`src/rtl/uart_axil_pkg.sv`:
```
`default_nettype none
// ============================================================================
// Module   : uart_axil_pkg
// Purpose  : Shared definitions for the UART AXI4-Lite scheduler. Holds the
//            UART register map, the AXI response encoding, the scheduler FSM
//            state encoding and a pointer-width helper.
// Ports    : none (package)
// Revision : 1.0 - initial release
// ============================================================================
package uart_axil_pkg;

    // UART register offsets (byte addresses on the AXI4-Lite slave port)
    localparam logic [7:0] OFF_TX_DATA  = 8'h00;   // write: byte to transmit
    localparam logic [7:0] OFF_TX_BUSY  = 8'h04;   // read: bit0 = transmitter busy
    localparam logic [7:0] OFF_RX_DATA  = 8'h08;   // read: received byte, clears drdy
    localparam logic [7:0] OFF_RX_STATE = 8'h0C;   // read: bit0 = drdy, bit1 = rx_busy

    localparam logic [1:0] RESP_OKAY = 2'b00;

    typedef enum logic [2:0] {
        ST_IDLE     = 3'd0,
        ST_POLL_RX  = 3'd1,
        ST_READ_RX  = 3'd2,
        ST_POLL_TX  = 3'd3,
        ST_WRITE_TX = 3'd4,
        ST_GUARD    = 3'd5
    } state_t;

    // Width of an index into n requesters; never narrower than one bit.
    function automatic int ptr_width(input int n);
        return (n > 1) ? $clog2(n) : 1;
    endfunction

endpackage
`default_nettype wire

```
`src/rtl/rr_arbiter.sv`:
```
`default_nettype none
// ============================================================================
// Module   : rr_arbiter
// Purpose  : Combinational round-robin pick. Grants the lowest requester index
//            at or after ptr (wrapping modulo N) whose request is set.
// Ports    : req       - per-requester request bits
//            ptr       - index that has highest priority this round
//            grant_idx - chosen index (0 when nothing is requested)
//            grant_any - at least one request is set
// Revision : 1.0 - initial release
// ============================================================================
module rr_arbiter
    import uart_axil_pkg::*;
#(
    parameter  int N  = 4,
    localparam int PW = ptr_width(N)
) (
    input  logic [N-1:0]  req,
    input  logic [PW-1:0] ptr,
    output logic [PW-1:0] grant_idx,
    output logic          grant_any
);

    logic [PW-1:0] pos;

    // Scan from the farthest offset down to offset zero so the candidate
    // closest to ptr is the last one written and therefore wins.
    always_comb begin
        grant_idx = '0;
        grant_any = 1'b0;
        pos       = '0;
        for (int k = N - 1; k >= 0; k--) begin
            pos = PW'((int'(ptr) + k) % N);
            if (req[pos]) begin
                grant_idx = pos;
                grant_any = 1'b1;
            end
        end
    end

endmodule
`default_nettype wire

```
`src/rtl/uart_axil_sched.sv`:
```
`default_nettype none
// ============================================================================
// Module   : uart_axil_sched
// Purpose  : AXI4-Lite master that drives a uart_axi4lite peripheral for a set
//            of on-chip byte producers and one byte consumer. TX requesters
//            are served round-robin, each TX_DATA write is preceded by a
//            TX_BUSY poll, and received bytes are drained into a one-entry
//            output buffer. At most one AXI transaction is outstanding.
// Ports    : AXI_ACLK / AXI_ARESETN      - clock, async active-low reset
//            REQ_VALID/REQ_DATA/REQ_READY - TX requester handshake (ready is
//                                           a one-cycle accept pulse)
//            RX_VALID/RX_DATA/RX_READY    - received-byte output buffer
//            ERR                          - sticky non-OKAY response flag
//            M_AXI_*                      - AXI4-Lite master channels
// Revision : 1.0 - initial release
// ============================================================================
module uart_axil_sched
    import uart_axil_pkg::*;
#(
    parameter int NUM_REQ    = 4,
    parameter int AXI_AWIDTH = 4,
    parameter int AXI_DWIDTH = 32,
    parameter int DATA_BITS  = 8,
    parameter int TX_GUARD   = 4
) (
    input  logic                        AXI_ACLK,
    input  logic                        AXI_ARESETN,

    input  logic [NUM_REQ-1:0]          REQ_VALID,
    input  logic [NUM_REQ*DATA_BITS-1:0] REQ_DATA,
    output logic [NUM_REQ-1:0]          REQ_READY,

    output logic                        RX_VALID,
    output logic [DATA_BITS-1:0]        RX_DATA,
    input  logic                        RX_READY,

    output logic                        ERR,

    output logic [AXI_AWIDTH-1:0]       M_AXI_AWADDR,
    output logic                        M_AXI_AWVALID,
    input  logic                        M_AXI_AWREADY,
    output logic [AXI_DWIDTH-1:0]       M_AXI_WDATA,
    output logic [AXI_DWIDTH/8-1:0]     M_AXI_WSTRB,
    output logic                        M_AXI_WVALID,
    input  logic                        M_AXI_WREADY,
    input  logic [1:0]                  M_AXI_BRESP,
    input  logic                        M_AXI_BVALID,
    output logic                        M_AXI_BREADY,
    output logic [AXI_AWIDTH-1:0]       M_AXI_ARADDR,
    output logic                        M_AXI_ARVALID,
    input  logic                        M_AXI_ARREADY,
    input  logic [AXI_DWIDTH-1:0]       M_AXI_RDATA,
    input  logic [1:0]                  M_AXI_RRESP,
    input  logic                        M_AXI_RVALID,
    output logic                        M_AXI_RREADY
);

    localparam int PTR_W = ptr_width(NUM_REQ);
    localparam int CNT_W = $clog2(TX_GUARD + 1);

    state_t state, state_next;

    logic [PTR_W-1:0]      rr_ptr;
    logic [PTR_W-1:0]      grant;
    logic [PTR_W-1:0]      arb_idx;
    logic                  arb_any;
    logic                  started;    // transaction of the current state issued
    logic                  aw_done;
    logic                  w_done;
    logic [CNT_W-1:0]      guard_cnt;
    logic                  guard_done;
    logic                  rd_hs;
    logic                  wr_hs;
    logic                  any_req;
    logic                  is_read_state;
    logic                  leaving;
    logic [AXI_AWIDTH-1:0] rd_addr;
    logic                  unused_rdata;

    rr_arbiter #(.N(NUM_REQ)) u_arb (
        .req       (REQ_VALID),
        .ptr       (rr_ptr),
        .grant_idx (arb_idx),
        .grant_any (arb_any)
    );

    // Write strobes never change: every TX_DATA write is a full word.
    assign M_AXI_WSTRB = '1;

    assign rd_hs         = M_AXI_RVALID & M_AXI_RREADY;
    assign wr_hs         = M_AXI_BVALID & M_AXI_BREADY;
    assign any_req       = |REQ_VALID;
    assign guard_done    = (guard_cnt == CNT_W'(TX_GUARD - 1));
    assign is_read_state = (state == ST_POLL_RX) || (state == ST_READ_RX) ||
                           (state == ST_POLL_TX);
    assign leaving       = (state_next != state);
    // Only bit0 and the low byte of RDATA carry information for this master.
    assign unused_rdata  = ^M_AXI_RDATA;

    always_comb begin
        rd_addr = AXI_AWIDTH'(OFF_TX_BUSY);
        case (state)
            ST_POLL_RX: rd_addr = AXI_AWIDTH'(OFF_RX_STATE);
            ST_READ_RX: rd_addr = AXI_AWIDTH'(OFF_RX_DATA);
            default:    rd_addr = AXI_AWIDTH'(OFF_TX_BUSY);
        endcase
    end

    // ------------------------------------------------------------------
    // FSM: state register + next-state logic
    // ------------------------------------------------------------------
    always_ff @(posedge AXI_ACLK or negedge AXI_ARESETN) begin
        if (!AXI_ARESETN) begin
            state <= ST_IDLE;
        end else begin
            state <= state_next;
        end
    end

    always_comb begin
        state_next = state;
        case (state)
            ST_IDLE: begin
                // RX is checked first whenever the output buffer has room.
                if (!RX_VALID) begin
                    state_next = ST_POLL_RX;
                end else if (any_req) begin
                    state_next = ST_POLL_TX;
                end
            end
            ST_POLL_RX: begin
                if (rd_hs) begin
                    if (M_AXI_RDATA[0]) begin
                        state_next = ST_READ_RX;
                    end else begin
                        state_next = any_req ? ST_POLL_TX : ST_IDLE;
                    end
                end
            end
            ST_READ_RX: begin
                if (rd_hs) begin
                    state_next = any_req ? ST_POLL_TX : ST_IDLE;
                end
            end
            ST_POLL_TX: begin
                // Busy transmitter or no requester left: go back and re-poll RX.
                if (rd_hs) begin
                    state_next = (!M_AXI_RDATA[0] && arb_any) ? ST_WRITE_TX : ST_IDLE;
                end
            end
            ST_WRITE_TX: begin
                if (wr_hs) begin
                    state_next = ST_GUARD;
                end
            end
            ST_GUARD: begin
                if (guard_done) begin
                    state_next = ST_IDLE;
                end
            end
            default: state_next = ST_IDLE;
        endcase
    end

    // ------------------------------------------------------------------
    // AXI channels, grant bookkeeping, RX buffer and error flag
    // ------------------------------------------------------------------
    always_ff @(posedge AXI_ACLK or negedge AXI_ARESETN) begin
        if (!AXI_ARESETN) begin
            started       <= 1'b0;
            aw_done       <= 1'b0;
            w_done        <= 1'b0;
            guard_cnt     <= '0;
            rr_ptr        <= '0;
            grant         <= '0;
            REQ_READY     <= '0;
            RX_VALID      <= 1'b0;
            RX_DATA       <= '0;
            ERR           <= 1'b0;
            M_AXI_AWADDR  <= '0;
            M_AXI_AWVALID <= 1'b0;
            M_AXI_WDATA   <= '0;
            M_AXI_WVALID  <= 1'b0;
            M_AXI_BREADY  <= 1'b0;
            M_AXI_ARADDR  <= '0;
            M_AXI_ARVALID <= 1'b0;
            M_AXI_RREADY  <= 1'b0;
        end else begin
            // One transaction per visit of a bus state; the flag re-arms on
            // every state change so the next state issues its own access.
            if (leaving) begin
                started <= 1'b0;
            end else if ((is_read_state || state == ST_WRITE_TX) && !started) begin
                started <= 1'b1;
            end

            // Read channel: RREADY goes up with ARVALID because the slave
            // only returns data while RREADY is high.
            if (is_read_state && !started) begin
                M_AXI_ARADDR  <= rd_addr;
                M_AXI_ARVALID <= 1'b1;
                M_AXI_RREADY  <= 1'b1;
            end else begin
                if (M_AXI_ARVALID && M_AXI_ARREADY) begin
                    M_AXI_ARVALID <= 1'b0;
                end
                if (rd_hs) begin
                    M_AXI_RREADY <= 1'b0;
                end
            end

            // Write channel: AW and W complete independently of each other.
            if (state == ST_WRITE_TX && !started) begin
                M_AXI_AWADDR  <= AXI_AWIDTH'(OFF_TX_DATA);
                M_AXI_AWVALID <= 1'b1;
                M_AXI_WVALID  <= 1'b1;
                M_AXI_BREADY  <= 1'b1;
                aw_done       <= 1'b0;
                w_done        <= 1'b0;
            end else begin
                if (!aw_done && M_AXI_AWVALID && M_AXI_AWREADY) begin
                    M_AXI_AWVALID <= 1'b0;
                    aw_done       <= 1'b1;
                end
                if (!w_done && M_AXI_WVALID && M_AXI_WREADY) begin
                    M_AXI_WVALID <= 1'b0;
                    w_done       <= 1'b1;
                end
                if (wr_hs) begin
                    M_AXI_BREADY <= 1'b0;
                end
            end

            // Arbitration is resolved when the TX_BUSY read returns idle.
            if (state == ST_POLL_TX && rd_hs && !M_AXI_RDATA[0] && arb_any) begin
                grant       <= arb_idx;
                M_AXI_WDATA <= AXI_DWIDTH'(REQ_DATA[arb_idx*DATA_BITS +: DATA_BITS]);
            end

            // A rejected write leaves the pointer alone so the same byte is retried.
            REQ_READY <= '0;
            if (state == ST_WRITE_TX && wr_hs) begin
                if (M_AXI_BRESP == RESP_OKAY) begin
                    REQ_READY[grant] <= 1'b1;
                    rr_ptr <= (grant == PTR_W'(NUM_REQ - 1)) ? '0 : grant + PTR_W'(1);
                end else begin
                    ERR <= 1'b1;
                end
            end
            if (rd_hs && M_AXI_RRESP != RESP_OKAY) begin
                ERR <= 1'b1;
            end

            if (state == ST_READ_RX && rd_hs) begin
                RX_DATA  <= M_AXI_RDATA[DATA_BITS-1:0];
                RX_VALID <= 1'b1;
            end else if (RX_VALID && RX_READY) begin
                RX_VALID <= 1'b0;
            end

            if (state == ST_GUARD && !guard_done) begin
                guard_cnt <= guard_cnt + CNT_W'(1);
            end else begin
                guard_cnt <= '0;
            end
        end
    end

endmodule
`default_nettype wire

```
`config.mk`:
```
export PLATFORM = asap7
export DESIGN_NAME = uart_axil_sched
export DESIGN_NICKNAME = d
export VERILOG_FILES = /design/src/rtl/uart_axil_pkg.sv /design/src/rtl/rr_arbiter.sv /design/src/rtl/uart_axil_sched.sv
export SDC_FILE = /design/constraint.sdc
export NUM_CORES = 1
export LEC_CHECK = 0
export BUFFER_PORTS_ARGS = -buffer_cell BUFx2_ASAP7_75t_R
export CAP_MARGIN = 20
export CORE_MARGIN = 1.2
export CORE_UTILIZATION = 46
export CORNER = TC
export CTS_BUF_LIST = BUFx2_ASAP7_75t_R
export DETAILED_ROUTE_END_ITERATION = 8
export PLACE_DENSITY = 0.88
export SYNTH_ARGS = -nofsm -noshare
export SYNTH_HDL_FRONTEND = slang
export SYNTH_SLANG_ARGS = --single-unit
```
`constraint.sdc`:
```
# times in ps, capacitances in fF
create_clock -name AXI_ACLK -period 300 [get_ports AXI_ACLK]
set_input_delay 15 -clock AXI_ACLK [delete_from_list [all_inputs] [get_ports AXI_ACLK]]
set_output_delay 15 -clock AXI_ACLK [all_outputs]
set_load 3 [all_outputs]
```
==> results of run 1 <==
[how the worst max path moves through the flow]
| stage | startpoint | end |
|---|---|---|
| after floorplan | M_AXI_RREADY | M_AXI_WDATA[7] |
| after global placement | state[1] | M_AXI_WDATA[3] |
| after detailed placement | state[0] | M_AXI_WDATA[7] |
| after CTS | state[0] | M_AXI_WDATA[7] |
| after global routing | state[1] | M_AXI_WDATA[7] |
| final | state[1] | M_AXI_WDATA[7] |
[state kept, by name, summed over array words and instances (netlist names)]
signal	flops
ERR	1
M_AXI_ARADDR	2
M_AXI_ARVALID	1
M_AXI_AWVALID	1
M_AXI_BREADY	1
M_AXI_RREADY	1
M_AXI_WDATA	8
M_AXI_WVALID	1
REQ_READY	4
RX_DATA	8
RX_VALID	1
aw_done	1
grant	2
guard_cnt	3
rr_ptr	2
started	1
state	3
w_done	1
[metal layers]
layer,global-route usage [%],routed length (µm)
M6,0,0
M7,0,0
M5,4.44,89
M2,15.6,317
M3,15.4,448
M4,2.71,121
[repair_timing]
action	CTS	global route
endpoints found under the hold margin	59	0
hold buffers	33	0
setup buffers	0	0
endpoints found under the setup margin	0	3
gates resized for setup	0	1
[area by class of cell]
class / instances / area share (%)
Tie cell: 76 / 5.91
Multi-Input combinational cell: 197 / 39.7
Tap cell: 70 / 3.63
Clock buffer: 5 / 0.649
Timing Repair Buffer: 132 / 17.5
Clock inverter: 3 / 0.363
Sequential cell: 42 / 28.3
Inverter: 48 / 3.89
[power groups by stage]
stage                     logic (mW)  registers [mW]  clock network, mW
after floorplan                0.326           0.277                  0
after global routing           0.436           0.288             0.0807
after CTS                      0.415           0.283             0.0775
after global placement         0.397           0.287                  0
after detailed placement       0.403           0.288                  0
final                          0.416           0.283             0.0763
[layout by cell type, fill, tap and decap left out, types with 15 or more instances in the layout]
cell type,netlist,routed
BUFx3_ASAP7_75t_R,4,15
DFFASRHQNx1_ASAP7_75t_R,42,42
OA21x2_ASAP7_75t_R,15,15
INVx1_ASAP7_75t_R,45,45
BUFx2_ASAP7_75t_R,44,122
NAND2x1_ASAP7_75t_R,24,24
TIEHIx1_ASAP7_75t_R,1,46
AND2x2_ASAP7_75t_R,28,28
OA211x2_ASAP7_75t_R,27,27
TIELOx1_ASAP7_75t_R,1,30
[stage by stage]
stage / hold WS, ps / setup slack (ps) / total power [mW] / instance area [µm²]
6_report: 0.163 / 13.8 / 0.776 / 56.2
5_1_grt: 0.988 / 4.17 / 0.804 / 56.2
4_1_cts: 0.995 / 8.80 / 0.775 / 56.2
3_5_place_dp: 28.5 / 17.6 / 0.691 / 53.2
3_3_place_gp: 28.0 / 21.4 / 0.684 / 53.2
2_1_floorplan: -6.16 / 25.5 / 0.602 / 47.9
[synthesized netlist by cell type (6+ instances only)]
cell	number
NAND2x1_ASAP7_75t_R	24
OR4x1_ASAP7_75t_R	11
OA21x2_ASAP7_75t_R	15
OAI21x1_ASAP7_75t_R	6
OR3x1_ASAP7_75t_R	7
AO21x1_ASAP7_75t_R	12
AND4x1_ASAP7_75t_R	11
AO211x2_ASAP7_75t_R	8
OA31x2_ASAP7_75t_R	8
AND2x2_ASAP7_75t_R	28
AO22x1_ASAP7_75t_R	8
OA211x2_ASAP7_75t_R	27
DFFASRHQNx1_ASAP7_75t_R	42
INVx1_ASAP7_75t_R	45
AND3x1_ASAP7_75t_R	6
BUFx2_ASAP7_75t_R	44
[kinds of logic (layout without fill, tap and decap cells)]
logic type / after synthesis / count (layout) / share of synthesized area, %
simple gates: 99 / 99 / 20.6
flops: 42 / 42 / 35.7
compound gates: 96 / 96 / 28.7
other cells: 2 / 76 / 0.196
xor+xnor: 2 / 2 / 0.719
buf+inv: 99 / 188 / 14.1
[critical path: cells and delay by family, from the launching register on]
kind	cells	cell delay, ps
flip-flops	1	96
AO/OA/AOI/OAI	1	40
buffers and inverters	1	39
AND/OR/NAND/NOR	3	107
==> summary.md, run 1 <==
The flow ran to the end, and the final reports show no timing, DRC or antenna violations. Primary flip-flop cell chosen by synthesis mapping: DFFASRHQNx1_ASAP7_75t_R. The floorplan has 35 rows.

Headroom to the max-slew limit came out at 41.5%. The logs give 582 for the number of nets at the end of the flow and 0 for the total inserted antenna cells. The final hold violation count was 0. The tools report the Yosys warning count as 1. The critical path launch point type is a register. The clock passes through at most 2 buffers. The required time reported for the critical path endpoint came out at 353 ps. The combinational group share of total power is 53.6%.

The run gives 339 ps as the arrival time of data at the critical path endpoint. Ranked by total cell area, the synthesized netlist is headed by DFFASRHQNx1_ASAP7_75t_R 36%, BUFx2_ASAP7_75t_R 7.2%, OA211x2_ASAP7_75t_R 7.1%, AND2x2_ASAP7_75t_R 5.5%, NAND2x1_ASAP7_75t_R 4.7%. The largest single stage delay on the critical path is 96 ps. The clock transition at the register clock pins on the worst setup and hold paths after CTS was 40 ps; the max-slew violation count was 0.

The largest area contributor in the netlist is DFFASRHQNx1_ASAP7_75t_R. The area of the mapped netlist was 44.6 µm²; the placed cell count was 532. Derived from the worst setup path, the maximum achievable clock frequency is 3490 MHz.

Counting every sink on the clock net gives 42. The slowest cell on the critical path was DFFASRHQNx1_ASAP7_75t_R. Once layout is complete, the cells apart from fillers number 573.

The first detailed-routing pass ran for 4 iterations. The H-tree was split into 2 levels. The final route contains 3663 vias. The register area was 15.9 µm². TritonCTS built the clock tree. The die height is 12.2 µm. Once the floorplan was initialized, standard cells occupied 48.3% of the core. The synthesized netlist cell count was 340; the leakage power was 39.1 nW. Clock latency on the worst-skew pair, taken at its later pin, is 56 ps. The I/O pin total was 143. The total core area is 92.4 µm², and the switching power as a share of total power is 40.9%.

The number of port buffers is 84. The worst-case IR drop observed on VDD is 4.76 mV. The multi-input combinational cell area came out at 22.3 µm². The largest fanout on the critical path is 10.

Type of destination of the critical path: a register. The share of the clock period used by the worst path was 95.4%; the number of storage elements in the synthesis netlist was 42. The setup clock skew after layout is 5.63 ps, and the reg-to-reg setup timing slack is 14 ps.

The wire length of the first global-routing pass is 1.54 mm, and the combined global-route utilization of all metal layers is 7.77%. For this block, the initial DRC count from the detailed router was 85. The analysis attributes to net switching a power of 0.317 mW. In the final timing run, aggregate negative setup slack is 0 ps. The die outline width is 12.2 µm.

For this design the ratio of total power to cell area is 13800 nW/µm². After detailed routing, the average wire length per cell comes to 1.70 µm. The area share of the leading cell type in the synthesized netlist is 35.7%.

The count of unique library cells instantiated by Yosys was 36. The count of final setup violators is 0. The share of the core filled with cells in the final layout was 60.9%. The internal power component is 0.458 mW, and the relative contribution of the clock network to total power is 9.8%. In the routed design, unresolved DRC markers number 0. After layout, the minimum clock period comes to 286 ps. The number of clock buffers added by TritonCTS is 5. The logs give 770 µm for the post-detailed-placement half-perimeter wirelength and 976 µm for the overall routed net length.

Setup repair after global routing left no endpoint under its margin. The worst-margin pin slew was 187 ps; the sequential fraction of design power was 36.5%. By startpoint and endpoint, the worst setup path is classified as reg -> reg. Synthesized area per cell: 0.131 µm². For the via count of the first global-routing pass, the log shows 3547. The layout has 502 filler cells. The area growth from synthesis to layout is 26.0%. Summing the sequential cell areas from Yosys gives 35.7% of the chip area. In this run the critical register-to-register path is captured at M_AXI_WDATA[7]. After detailed routing, the number of vias per cell comes to 6.39. Entering global routing, the biggest net connects 43 pins.

In the synthesized netlist the async set-or-reset flop fraction comes to 100%. Across the run, the number of max-cap violations was 0. Traced cell by cell, the critical path runs through INVx1 -> AND3x1 -> AND4x1 -> NAND2x1 -> OA211x2.

The detail route stage leaves a number of antenna-violating nets equal to 0. In this run the clock root is driven by a BUFx2_ASAP7_75t_R. The die covers 150 µm².

The worst min-delay path class is in -> async. The startpoint of the lowest-slack register-to-register path is state[1]. Routability-driven placement finished with a final weighted congestion of 0.549. Of the cells placed in the final design, the portion with a size suffix greater than 1 is 47.1%. For the worst flop-to-flop path, the logic depth is 5. The leftover overflow at the end of global routing was 0.
(Power assumes the default switching activity.)
==> inputs of run 2 (changes only) <==
==> constraint.sdc (replaced) <==
# times in ps, capacitances in fF
create_clock -name AXI_ACLK -period 300 [get_ports AXI_ACLK]
set_input_delay 30 -clock AXI_ACLK [delete_from_list [all_inputs] [get_ports AXI_ACLK]]
set_output_delay 30 -clock AXI_ACLK [all_outputs]
set_load 3 [all_outputs]
==> summary.md, run 2 (synthesis gave the netlist of run 1 again) <==
The logs give 0 for the antenna violation net count after detailed routing and 6.53 ps for the setup clock skew after layout. The post-route standard cell area excluding fillers came out at 55.3 µm². The largest registers in the layout are M_AXI_WDATA (8), RX_DATA (8), REQ_READY (4). In the final layout, the share of cells above drive strength 1 is 45.4%. The number of antenna diodes in the final layout is 0. Based on the critical path, the design can be clocked at up to 3440 MHz. The critical path goes through OR3x1 -> OR5x1 -> BUFx3 -> NAND2x1 -> OA211x2.

The worst slack on hold paths is -0.458 ps. The first global-routing pass estimated 1.54 mm of wire. The overall routed net length was 958 µm; the via count of the first global-routing pass was 3345. The final routed wire length divided by cell count is 1.71 µm, and the layout overhead on the synthesized area is 23.9%. The required time reported for the critical path endpoint is 339 ps, and the worst-margin pin slew is 190 ps.

The clock passes through at most 2 buffers. Leakage power: 38.1 nW. The delay of the slowest cell on the worst path came out at 78 ps.

The root buffer cell chosen for the clock tree is BUFx2_ASAP7_75t_R. The total overflow left after global routing is 0. Pin placement for this block handled 143 I/O pins. For this design, the sink count on the clock tree is 42. The library cells used most frequently in the layout, excluding fill and tap cells, are 106 x BUFx2_ASAP7_75t_R, 46 x TIEHIx1_ASAP7_75t_R, 45 x INVx1_ASAP7_75t_R. The logs give 330 ps for the arrival time of data at the critical path endpoint and 568 for the number of nets at the end of the flow. In this run the vertical extent of the chip is 12.2 µm. The count of final setup violators came out at 0.

The setup TNS after final layout is 0 ps, and the largest net degree at the start of global routing is 43. VDD sags by at most 5.03 mV. The share of the clock period used by the worst path is 96.9%, and the starting DRC count in detailed routing is 127. The tools report the total core area as 92.4 µm². The tightest min-delay check is of the in -> async type.

The tools report the number of buffers created by CTS as 5. The worst path in the final design needs a cycle of 291 ps, including I/O delays and setup. The via density per instance works out to 6.27.

The run gives 0 as the number of remaining DRC errors. Once the floorplan was initialized, standard cells occupied 48.3% of the core. The run gives 150 µm² as the area of the die. The later pin in the worst-skew pair is clocked with a latency of 56 ps.

The fill cell instance count of the final layout is 494, and the largest fanout on the critical path is 10. The max-slew violation count was 0; the number of gates on the worst path with buffers counted was 5. The worst setup path is launched from a register. The count of buffers added on input and output ports is 84.

Across every metal layer, demand over resource in global routing totals 7.67%. The H-tree was split into 2 levels. The power per cell area was 14000 nW/µm². The slowest cell on the critical path is DFFASRHQNx1_ASAP7_75t_R.

Detailed routing inserted a total of 3507 vias. Clock transition at the register clock pins on the worst setup and hold paths after CTS: 41 ps. The floorplan has 35 rows.

Max-cap violations in this run came to 0. Once detailed placement completed, the half-perimeter wirelength came to 766 µm. For the remaining max-slew budget at the tightest pin, the log shows 40.5%. Measured along the x axis, the die boundary spans 12.2 µm.

Setup repair after global routing left no endpoint under its margin. TritonCTS built the clock tree. Grouping stages by cell kind, the critical path spends the most delay in simple AND/OR/NAND/NOR gates. The number of cells on the worst reg-to-reg path came out at 5. The worst setup path is captured at a register. The most common cell after layout, fill and taps aside is BUFx2_ASAP7_75t_R.

The sum of buffers and inverters on the critical path works out to 1. The run gives 53.3 µm² as the total placed instance area. The critical path class is reg -> reg.

The run finished, with violations left. The final weighted congestion in routability-driven placement was 0.554; the final hold violation count was 1. For this run, the detailed router's first-pass iteration total came to 3. The final reports fail on negative hold slack.
-- run 2: final cells by class --
cell class,count,area [µm²],area share [%]
inverter,48,2.19,3.96
clock buffer,5,0.365,0.660
tie,76,3.32,6.02
sequential,42,15.9,28.8
multi-input combinational,197,22.3,40.4
timing repair buffer,118,8.91,16.1
tap,70,2.04,3.69
clock inverter,3,0.204,0.369
-- run 2: worst paths after layout --
path                                     start        endpoint  slack, ps
worst max-delay path                  state[0]  M_AXI_WDATA[0]          9
worst min-delay path               AXI_ARESETN  M_AXI_WDATA[3]       -0.5
worst max register to register        state[0]  M_AXI_WDATA[0]          9
worst min register to register   M_AXI_ARVALID   M_AXI_ARVALID         55
max in group asynchronous          AXI_ARESETN    M_AXI_RREADY        255
min in group AXI_ACLK           M_AXI_RDATA[2]      RX_DATA[2]          3
-- run 2: power by group --
part | internal [mW] | total [mW] | leakage (nW) | switching [mW]
registers | 0.230 | 0.279 | 7.41 | 0.0494
clock network | 0.0205 | 0.0768 | 0.546 | 0.0564
logic | 0.206 | 0.417 | 30.2 | 0.210
total | 0.457 | 0.773 | 38.1 | 0.316
-- run 2: stage by stage --
stage	util (%)	setup slack, ps	cells	power [mW]
after floorplan	-	25.5	414	0.602
after global placement	57.7	20.7	533	0.684
after detailed placement	57.7	17.4	533	0.693
after CTS	59.7	10.5	558	0.769
after global routing	59.8	0.205	559	0.803
final	59.8	9.39	559	0.773
-- run 2: metal layers --
metal | routed length (µm) | GRT usage (%) | vias to the layer above
M1 | - | - | 1371
M2 | 322 | 16.5 | 1815
M3 | 445 | 14.8 | 244
M4 | 111 | 2.55 | 77
M5 | 79 | 3.76 | 0
M6 | 0 | 0 | 0
M7 | 0 | 0 | -
-- run 2: timing repair --
item                                   CTS  global route
setup endpoints to repair                0             7
setup buffers                            0             1
endpoints found under the hold margin   14             0
hold buffers                            17             0
gates resized for setup                  0             0
==> inputs of run 3 (changes only) <==
--- a/config.mk
+++ b/config.mk
@@ -8,11 +8,11 @@
 export BUFFER_PORTS_ARGS = -buffer_cell BUFx2_ASAP7_75t_R
 export CAP_MARGIN = 20
 export CORE_MARGIN = 1.2
-export CORE_UTILIZATION = 46
+export CORE_UTILIZATION = 40
 export CORNER = TC
 export CTS_BUF_LIST = BUFx2_ASAP7_75t_R
 export DETAILED_ROUTE_END_ITERATION = 8
-export PLACE_DENSITY = 0.88
+export PLACE_DENSITY = 0.79
 export SYNTH_ARGS = -nofsm -noshare
 export SYNTH_HDL_FRONTEND = slang
 export SYNTH_SLANG_ARGS = --single-unit
==> summary.md, run 3 (synthesis gave the netlist of run 1 again) <==
0 antenna diodes ended up in the layout. For the number of remaining DRC errors, the log shows 0. During placement, the flow inserted port buffers numbering 84.

Clock tree synthesis found a total of 42 sinks. Timing would allow up to 3390 MHz. Starting DRC count in detailed routing: 146. Traced cell by cell, the critical path runs through OR3x1 -> OR5x1 -> OR4x1 -> OA211x2. STA classifies the critical path startpoint as a register. Across the VDD grid, the largest voltage drop is 4.73 mV. The setup path with the least slack is of type reg -> reg. The tools report the startpoint of the lowest-slack register-to-register path as state[0].

The largest registers in the layout are M_AXI_WDATA (8), RX_DATA (8), REQ_READY (4). Leaving out fill and tap cells, the most frequent cells in the layout are 107 x BUFx2_ASAP7_75t_R, 46 x TIEHIx1_ASAP7_75t_R, 45 x INVx1_ASAP7_75t_R. The area of the die came out at 168 µm². The number of clock buffers added by TritonCTS is 5. The clock period could shrink to 295 ps.

Dividing the detail-routed wire length by the instance count gives 1.73 µm. Global routing finished with a remaining overflow of 0. Gates resized during post-CTS repair numbered 0. Arrival time of data at the critical path endpoint: 346 ps.

The tools report the reg-to-reg setup timing slack as 5 ps. Max-cap violations in this run came to 0. Row generation in the floorplan step produced 38 rows. The total vias in the final route is 3509.

The run gives 3448 as the via count of the first global-routing pass. For the worst-skew pair later-pin latency, the log shows 55 ps. In the final design database the tool counted 566 nets. The core region is 107 µm². Compared with the post-synthesis result, the final layout area differs by 24.1%. For the remaining max-slew budget at the tightest pin, the log shows 39.8%. The die height was 13.0 µm; the wire length of the first global-routing pass was 1.50 mm. Adding up every negative setup slack in the final design gives 0 ps. For this run, the slowest stage of the critical path takes 86 ps.

From left edge to right edge, the die measures 13.0 µm. For the worst flop-to-flop path, the logic depth is 4. The run gives 783 µm as the post-detailed-placement half-perimeter wirelength. The worst-margin pin slew is 193 ps. The final hold violation count was 0. Data on the critical path is required at its endpoint by 351 ps. No sink is reached through more buffers than the 2 on the longest clock path. The max-slew violation count was 0; the power per cell area was 13900 nW/µm².

The first TritonRoute pass finished after 4 iterations. The antenna violation net count after detailed routing is 0. The tree is rooted in a BUFx2_ASAP7_75t_R. After clock tree synthesis, the clock-pin slew on the worst setup and hold paths is 40 ps. In this run the count of I/O pins placed on the die edge is 143. The H-tree generated during clock tree synthesis spans 2 levels. Leaving out fill and tap cells, the most frequent cell in the layout is BUFx2_ASAP7_75t_R. Setup repair after global routing left no endpoint under its margin. The combined global-route utilization of all metal layers came out at 6.77%. The slowest cell on the critical path was OR5x1_ASAP7_75t_R.

For the count of final setup violators, the log shows 0. TritonCTS built the clock tree. The worst register-to-register path ends at M_AXI_WDATA[3]. The analysis attributes to cell leakage a power of 38.3 nW. The worst min-delay path class is in -> async. The worst setup path is captured at a register. For the setup clock skew after layout, the log shows 6.06 ps.

The post-route netlist has 45.2% of its cells at a drive strength greater than 1. At the placement stage, the worst setup path has a slack of 12.3 ps. After layout, the worst path uses 98.5% of the clock period. The via density per instance was 6.23; the number of buffers inserted by post-CTS setup repair was 0. The largest fanout on the critical path is 11, and the overall routed net length is 974 µm. The logs give 17 for the hold buffer count at CTS and 41.5% for the effective utilization at floorplan.

The largest net degree at the start of global routing is 43, and the post-route worst setup slack is 4.62 ps. The run finished with clean final reports. Routability-driven placement finished with a final weighted congestion of 0.545.
[run 3: cell types whose count changed in the layout (fill, tap and decap cells not counted)]
cell and delta:
BUFx2_ASAP7_75t_R +1, BUFx3_ASAP7_75t_R -4, BUFx6f_ASAP7_75t_R +2, INVx4_ASAP7_75t_R -1
[run 3: report_power, final]
group | internal, mW | switching, mW | total, mW
combinational | 0.202 | 0.209 | 0.411
clock | 0.0220 | 0.0534 | 0.0754
sequential | 0.230 | 0.0514 | 0.282
total | 0.454 | 0.314 | 0.768
[run 3: how the worst max path moves through the flow]
stage	startpoint	to	slack, ps	depth (start not counted)
2_1_floorplan	M_AXI_RREADY	M_AXI_WDATA[7]	25	6
3_3_place_gp	REQ_VALID[0]	M_AXI_WDATA[1]	16	6
3_5_place_dp	REQ_VALID[0]	M_AXI_WDATA[1]	12	6
4_1_cts	state[0]	M_AXI_WDATA[1]	7	4
5_1_grt	state[0]	M_AXI_WDATA[1]	0.2	4
6_report	state[0]	M_AXI_WDATA[3]	5	4
[run 3: area by class of cell]
class                      count  area, µm²
clock buffer                   6      0.437
clock inverter                 2      0.117
fill                         600       52.1
inverter                      48       2.19
multi-input combinational    197       22.3
sequential                    42       15.9
tap                           76       2.22
tie                           76       3.32
timing repair buffer         116       8.85
[run 3: critical path, delay by kind of cell, from the launching register on]
| kind | cells | cell delay (ps) |
|---|---|---|
| simple gates | 3 | 175 |
| flops | 1 | 74 |
| compound gates | 1 | 39 |
[run 3: metal layers]
layer	routed length [µm]	vias up	global-route usage [%]	share of wire [%]
M1	-	1367	-	-
M2	316	1824	13.8	32
M3	464	230	13.3	48
M4	101	88	2.48	10
M5	91	0	3.78	9.3
M6	0	0	0	0
M7	0	-	0	0
[run 3: metrics by stage]
stage	hold WS, ps	cell area (µm²)	total power [mW]	cells	utilization (%)
2_1_floorplan	8.84	47.9	0.602	414	-
6_report	1.00	55.4	0.768	563	51.5
3_5_place_dp	43.3	53.6	0.694	538	49.8
5_1_grt	0.888	55.4	0.800	563	51.5
3_3_place_gp	43.1	53.6	0.686	538	49.8
4_1_cts	4.95	55.4	0.770	563	51.5
